<file path="src/rtl/csr_pkg.sv">
// Shared CSR addresses, bit positions and cause codes for the machine-mode CSR file.
package csr_pkg;

    localparam logic [11:0] CSR_MSTATUS   = 12'h300;
    localparam logic [11:0] CSR_MIE       = 12'h304;
    localparam logic [11:0] CSR_MTVEC     = 12'h305;
    localparam logic [11:0] CSR_MSCRATCH  = 12'h340;
    localparam logic [11:0] CSR_MEPC      = 12'h341;
    localparam logic [11:0] CSR_MCAUSE    = 12'h342;
    localparam logic [11:0] CSR_MIP       = 12'h344;
    localparam logic [11:0] CSR_MHARTID   = 12'hF14;
    localparam logic [11:0] CSR_MCYCLE    = 12'hB00;
    localparam logic [11:0] CSR_MCYCLEH   = 12'hB80;
    localparam logic [11:0] CSR_MINSTRET  = 12'hB02;
    localparam logic [11:0] CSR_MINSTRETH = 12'hB82;

    localparam int MSTATUS_MIE  = 3;
    localparam int MSTATUS_MPIE = 7;
    localparam int MIE_MEIE     = 11;
    localparam int MIP_MEIP     = 11;

    localparam logic [31:0] CAUSE_MEXT_IRQ = 32'h8000_000B;

    function automatic logic csr_is_ro(input logic [11:0] addr);
        return (addr == CSR_MIP) || (addr == CSR_MHARTID);
    endfunction

endpackage

</file>
<file path="src/rtl/csr_counter64.sv">
// 64-bit counter with independently writable halves (mcycle/minstret).
module csr_counter64 (
    input  logic        clk,
    input  logic        rst,
    input  logic        inc,
    input  logic        wr_lo,
    input  logic        wr_hi,
    input  logic [31:0] wdata,
    output logic [63:0] q
);

    logic [31:0] lo_q, lo_d;
    logic [31:0] hi_q, hi_d;
    logic [32:0] lo_sum;

    always_comb begin
        lo_sum = {1'b0, lo_q} + {32'd0, inc};
        lo_d   = lo_sum[31:0];
        hi_d   = hi_q + {31'd0, lo_sum[32]};
        // a write to either half swallows the carry for this edge
        if (wr_lo) begin
            lo_d = wdata;
            hi_d = hi_q;
        end else if (wr_hi) begin
            hi_d = wdata;
        end
    end

    always_ff @(posedge clk or posedge rst) begin
        if (rst) begin
            lo_q <= '0;
            hi_q <= '0;
        end else begin
            lo_q <= lo_d;
            hi_q <= hi_d;
        end
    end

    assign q = {hi_q, lo_q};

endmodule

</file>
<file path="src/rtl/csr_regfile.sv">
// Machine-mode CSR file: storage, trap/mret update, interrupt gating.
// Counters are built only when CSR_COUNTERS_EN is defined.
module csr_regfile
    import csr_pkg::*;
#(
    parameter logic [31:0] MTVEC_RESET = 32'h0000_0000,
    parameter logic [31:0] HART_ID     = 32'd0
) (
    input  logic        clk,
    input  logic        rst,
    input  logic [11:0] csr_addr,
    input  logic        csr_re,
    input  logic        csr_we,
    input  logic [31:0] csr_wdata,
    output logic [31:0] csr_rdata,
    output logic        illegal_csr,
    input  logic        trap_en,
    input  logic [31:0] trap_cause,
    input  logic [31:0] trap_pc,
    input  logic        mret,
    input  logic        instret,
    input  logic        irq_ext,
    output logic        irq_take,
    output logic [31:0] trap_vector,
    output logic [31:0] epc
);

    logic        mie_q, mie_d;
    logic        mpie_q, mpie_d;
    logic        meie_q, meie_d;
    logic        meip_q, meip_d;
    logic [31:0] mtvec_q, mtvec_d;
    logic [31:0] mscratch_q, mscratch_d;
    logic [31:0] mepc_q, mepc_d;
    logic [31:0] mcause_q, mcause_d;
    logic [31:0] rdata;
    logic        implemented;
    logic        wr_en;

`ifdef CSR_COUNTERS_EN
    logic [63:0] cycle_cnt;
    logic [63:0] instret_cnt;

    csr_counter64 u_cycle (
        .clk   (clk),
        .rst   (rst),
        .inc   (1'b1),
        .wr_lo (wr_en && csr_addr == CSR_MCYCLE),
        .wr_hi (wr_en && csr_addr == CSR_MCYCLEH),
        .wdata (csr_wdata),
        .q     (cycle_cnt)
    );

    csr_counter64 u_instret (
        .clk   (clk),
        .rst   (rst),
        .inc   (instret),
        .wr_lo (wr_en && csr_addr == CSR_MINSTRET),
        .wr_hi (wr_en && csr_addr == CSR_MINSTRETH),
        .wdata (csr_wdata),
        .q     (instret_cnt)
    );
`else
    logic unused_instret;
    assign unused_instret = instret;
`endif

    always_comb begin
        rdata       = '0;
        implemented = 1'b1;
        case (csr_addr)
            CSR_MSTATUS:   rdata = {24'd0, mpie_q, 3'd0, mie_q, 3'd0};
            CSR_MIE:       rdata = {20'd0, meie_q, 11'd0};
            CSR_MTVEC:     rdata = mtvec_q;
            CSR_MSCRATCH:  rdata = mscratch_q;
            CSR_MEPC:      rdata = mepc_q;
            CSR_MCAUSE:    rdata = mcause_q;
            CSR_MIP:       rdata = {20'd0, meip_q, 11'd0};
            CSR_MHARTID:   rdata = HART_ID;
`ifdef CSR_COUNTERS_EN
            CSR_MCYCLE:    rdata = cycle_cnt[31:0];
            CSR_MCYCLEH:   rdata = cycle_cnt[63:32];
            CSR_MINSTRET:  rdata = instret_cnt[31:0];
            CSR_MINSTRETH: rdata = instret_cnt[63:32];
`endif
            default:       implemented = 1'b0;
        endcase
    end

    assign csr_rdata   = rdata;
    assign illegal_csr = ((csr_re || csr_we) && !implemented)
                       || (csr_we && csr_is_ro(csr_addr));
    assign wr_en       = csr_we && !illegal_csr && !trap_en;

    always_comb begin
        mie_d      = mie_q;
        mpie_d     = mpie_q;
        meie_d     = meie_q;
        mtvec_d    = mtvec_q;
        mscratch_d = mscratch_q;
        mepc_d     = mepc_q;
        mcause_d   = mcause_q;
        meip_d     = irq_ext;
        if (trap_en) begin
            mepc_d   = {trap_pc[31:2], 2'b00};
            mcause_d = trap_cause;
            mpie_d   = mie_q;
            mie_d    = 1'b0;
        end else begin
            if (mret) begin
                mie_d  = mpie_q;
                mpie_d = 1'b1;
            end
            if (wr_en) begin
                case (csr_addr)
                    CSR_MSTATUS: begin
                        if (!mret) begin
                            mie_d  = csr_wdata[MSTATUS_MIE];
                            mpie_d = csr_wdata[MSTATUS_MPIE];
                        end
                    end
                    CSR_MIE:      meie_d     = csr_wdata[MIE_MEIE];
                    CSR_MTVEC:    mtvec_d    = {csr_wdata[31:2], 2'b00};
                    CSR_MSCRATCH: mscratch_d = csr_wdata;
                    CSR_MEPC:     mepc_d     = {csr_wdata[31:2], 2'b00};
                    CSR_MCAUSE:   mcause_d   = csr_wdata;
                    default:      ;
                endcase
            end
        end
    end

    always_ff @(posedge clk or posedge rst) begin
        if (rst) begin
            mie_q      <= 1'b0;
            mpie_q     <= 1'b0;
            meie_q     <= 1'b0;
            meip_q     <= 1'b0;
            mtvec_q    <= {MTVEC_RESET[31:2], 2'b00};
            mscratch_q <= '0;
            mepc_q     <= '0;
            mcause_q   <= '0;
        end else begin
            mie_q      <= mie_d;
            mpie_q     <= mpie_d;
            meie_q     <= meie_d;
            meip_q     <= meip_d;
            mtvec_q    <= mtvec_d;
            mscratch_q <= mscratch_d;
            mepc_q     <= mepc_d;
            mcause_q   <= mcause_d;
        end
    end

    assign irq_take    = mie_q && meie_q && meip_q;
    assign trap_vector = {mtvec_q[31:2], 2'b00};
    assign epc         = mepc_q;

endmodule
</file>
<file path="config.mk">
export PLATFORM = asap7
export DESIGN_NAME = csr_regfile
export DESIGN_NICKNAME = d
export VERILOG_FILES = /design/src/rtl/csr_pkg.sv /design/src/rtl/csr_counter64.sv /design/src/rtl/csr_regfile.sv
export SDC_FILE = /design/constraint.sdc
export NUM_CORES = 1
export LEC_CHECK = 0
export BUFFER_PORTS_ARGS = -buffer_cell BUFx3_ASAP7_75t_R
export CAP_MARGIN = 0
export CORE_ASPECT_RATIO = 1.25
export CORE_MARGIN = 1.2
export CORE_UTILIZATION = 45
export CORNER = BC
export CTS_CLUSTER_DIAMETER = 5
export DETAILED_ROUTE_END_ITERATION = 10
export PLACE_DENSITY_LB_ADDON = 0.25
export SYNTH_ARGS = -nofsm -noshare
export SYNTH_HDL_FRONTEND = slang
export SYNTH_SLANG_ARGS = --single-unit
</file>
<file path="constraint.sdc">
# times in ps, capacitances in fF
create_clock -name clk -period 460 [get_ports clk]
set_input_delay 0 -clock clk [delete_from_list [all_inputs] [get_ports clk]]
set_output_delay 0 -clock clk [all_outputs]
set_load 0.5 [all_outputs]
</file>
==> qor.yml <==
drc: 0
crit_buf_inv: 4
die_h_um: 20.08
nFillCells: 1116
drive_gt1_share_pct: 59.18
io_buffers: 206
slowest_stage: "INVx1"
wl_um: 3763
post_cts_resized: 0
cts_buffers: 17
setup_slack_ps: 136.2
r2r-start: "epc[30]"
synth_area_um2: 112.5
row_count: 64
finalPower_mw: 1.015
avgRoutedWirePerCell_um: 2.239
m4_length_um: 456
critPathKind: "input pin to flop"
synthSimpleGateAreaFrac_pct: 19.23
grt_util_all_layers_pct: 12.17
vias: 11564
avgSynthCellArea_um2: 0.1379
layout_common_cells: "433 x BUFx2, 216 x BUFx3, 136 x INVx1, 128 x DFFASRHQNx1, 128 x TIEHIx1"
path_clk_slew_ps: 12
via_per_inst: 6.879
worst_pin_slew_ps: 245.5
synth-xor-area-share_pct: 0.1425
syn_inst: 816
critPathMaxFanout: 48
synth_seq_area_share_pct: 43.11
drtPass1Iterations: 4
finalCritPeriodShare_pct: 70.39
finalSetupTns_ps: 0
synth_compound_area_share_pct: 26.66
grt_max_degree: 80
synthAdderAreaFrac_pct: 0
final_common_cell: "BUFx2"
synth_comb_area_leader: "compound AO/OA/AOI/OAI gates"
clock_skew_ps: 0.1294
outcome: "finished clean"
maxCapViolCount: 0
ys_seq_elements: 128
final_hold_viol_count: 0
area_delta_synth_final_pct: 52.26
routabilityCongestion: 0.5301
core_area_um2: 243.5
cts_sinks: 128
arrival_ps: 368
min_period_ps: 323.8
worstPathRequired_ps: 505
ys_types: 31
dieArea_um2: 332.2
power_density_nw_per_um2: 5922
cp-start-kind: "input pin"
detail-route-antenna-nets: 0
crit_family: "simple AND/OR/NAND/NOR gates"
drv_slew: 0
yosysWarnings: 1
grt_pass1_wl_um: 5227
setup_violations: 0
post-route-util_pct: 70.36
ios: 214
rsz0062_at_grt: "no"
die_w_um: 16.54
placedCellCount: 1216
cp_cell_sequence: "BUFx3 > INVx1 > NAND2x1 > OR3x1 > NAND2x1 > OA211x2 > BUFx2 > AOI21x1 > BUFx2"
clockBufferDepth: 2
cts_tree: "built"
wl_m3_um: 1974
min_path_type: "input pin to asynchronous set/reset pin"
fin_cells: 1681
critPathCaptureType: "flop"
initial_core_util_pct: 46.21
insertion_delay_ps: 62
grt_overflow: 0
wl_m2_um: 1171
slowest_delay_ps: 80
nNetsFinal: 1656
cts.htree.levels: 4
max_freq_mhz: 3089
p_leak_nw: 95.54
dp_slack_ps: 100.8
grt_pass1_vias: 9974
cts-root-buf: "BUFx4"
cp-startpoint: "trap_en"
drt-initial-drc-count: 223
slew_headroom_pct: 23.29
antenna_cells: 0
detailed_place_hpwl_um: 2011
ir_drop_mv: 3.070
==> synthesized netlist by cell type, drive strengths merged <==
| master | number | area share, % |
|---|---|---|
| OR2 | 36 | 2.8 |
| TIELO | 1 | 0.039 |
| OR3 | 52 | 4.0 |
| OA21 | 65 | 5.9 |
| NAND2 | 61 | 4.7 |
| OAI21 | 2 | 0.21 |
| AND3 | 1 | 0.078 |
| DFFASRHQN | 128 | 43 |
| NOR3 | 2 | 0.40 |
| AO21 | 25 | 2.2 |
| OR4 | 73 | 6.6 |
| OA33 | 7 | 0.91 |
| AO22 | 12 | 1.5 |
| XOR2 | 1 | 0.14 |
| OA222 | 3 | 0.47 |
| TIEHI | 1 | 0.039 |
| OA31 | 10 | 1.9 |
| INV | 137 | 5.3 |
| OA22 | 27 | 3.5 |
| AOI21 | 10 | 1.0 |
| AND2 | 3 | 0.23 |
| OA211 | 53 | 5.5 |
| OAI22 | 27 | 3.5 |
| NOR2 | 4 | 0.31 |
| BUF | 75 | 5.5 |
==> registers in the layout, summed over array words and instances, names as in the netlist <==
signal      flops
mcause_q       32
mscratch_q     32
epc            30
mtvec_q        30
meie_q          1
meip_q          1
mie_q           1
mpie_q          1
==> worst paths after layout <==
path / to / slack (ps) / cells after the start
worst max-delay path: mcause_q[9] / 136 / 9
worst min-delay path: mtvec_q[16] / 0.6 / 5
worst max register to register: epc[30] / 326 / 5
worst min register to register: mcause_q[7] / 40 / 1
max in group asynchronous: mtvec_q[18] / 327 / 6
min in group clk: epc[30] / 2 / 4
==> power breakdown <==
part / total (mW) / leakage (nW) / internal [mW] / switching [mW]
combinational: 0.244 / 77.1 / 0.142 / 0.102
sequential: 0.328 / 14.0 / 0.309 / 0.0197
clock: 0.443 / 4.41 / 0.239 / 0.203
==> cell type report <==
class / count / area (µm²) / share of cell area [%]
Sequential cell: 128 / 48.52 / 28.32
Tie cell: 132 / 5.774 / 3.369
Timing Repair Buffer: 650 / 50.61 / 29.53
Clock buffer: 18 / 3.601 / 2.102
Tap cell: 128 / 3.732 / 2.178
Clock inverter: 14 / 1.283 / 0.7487
Multi-Input combinational cell: 474 / 51.82 / 30.24
Inverter: 137 / 6.022 / 3.514
==> logic make-up after synthesis <==
logic type                count (synthesis)
AOI/OAI and AO/OA                       241
xor gates and xnor gates                  1
buffers and inverters                   212
DFF                                     128
other                                     2
and+or+nand+nor                         232
==> worst min-delay path: stages <==
cell and delay (ps):
BUFx2 10, BUFx2 12, BUFx3 11, BUFx2 13
INVx3 38
==> metrics by stage <==
step | hold WS (ps) | instance area (µm²)
2_1_floorplan | -9.972 | 118.2
4_1_cts | -43.32 | 158.0
3_3_place_gp | 0.2640 | 134.9
6_report | 0.5587 | 171.4
5_1_grt | 0.7150 | 171.4
3_5_place_dp | 0.2878 | 134.9
==> layer usage <==
metal | vias up | track usage [%] | part of all wire (%)
M5 | 0 | 3.790 | 4.3
M6 | 0 | 0 | 0
M1 | 4161 | - | -
M2 | 6187 | 25.57 | 31
M4 | 153 | 3.339 | 12
M3 | 1063 | 26.33 | 52
M7 | - | 0 | 0
==> timing repair <==
action | in CTS | in global routing
endpoints found under the hold margin | 206 | 188
setup buffers | 0 | 0
hold buffers | 250 | 183
No activity file was read; power rests on OpenSTA's default activity.
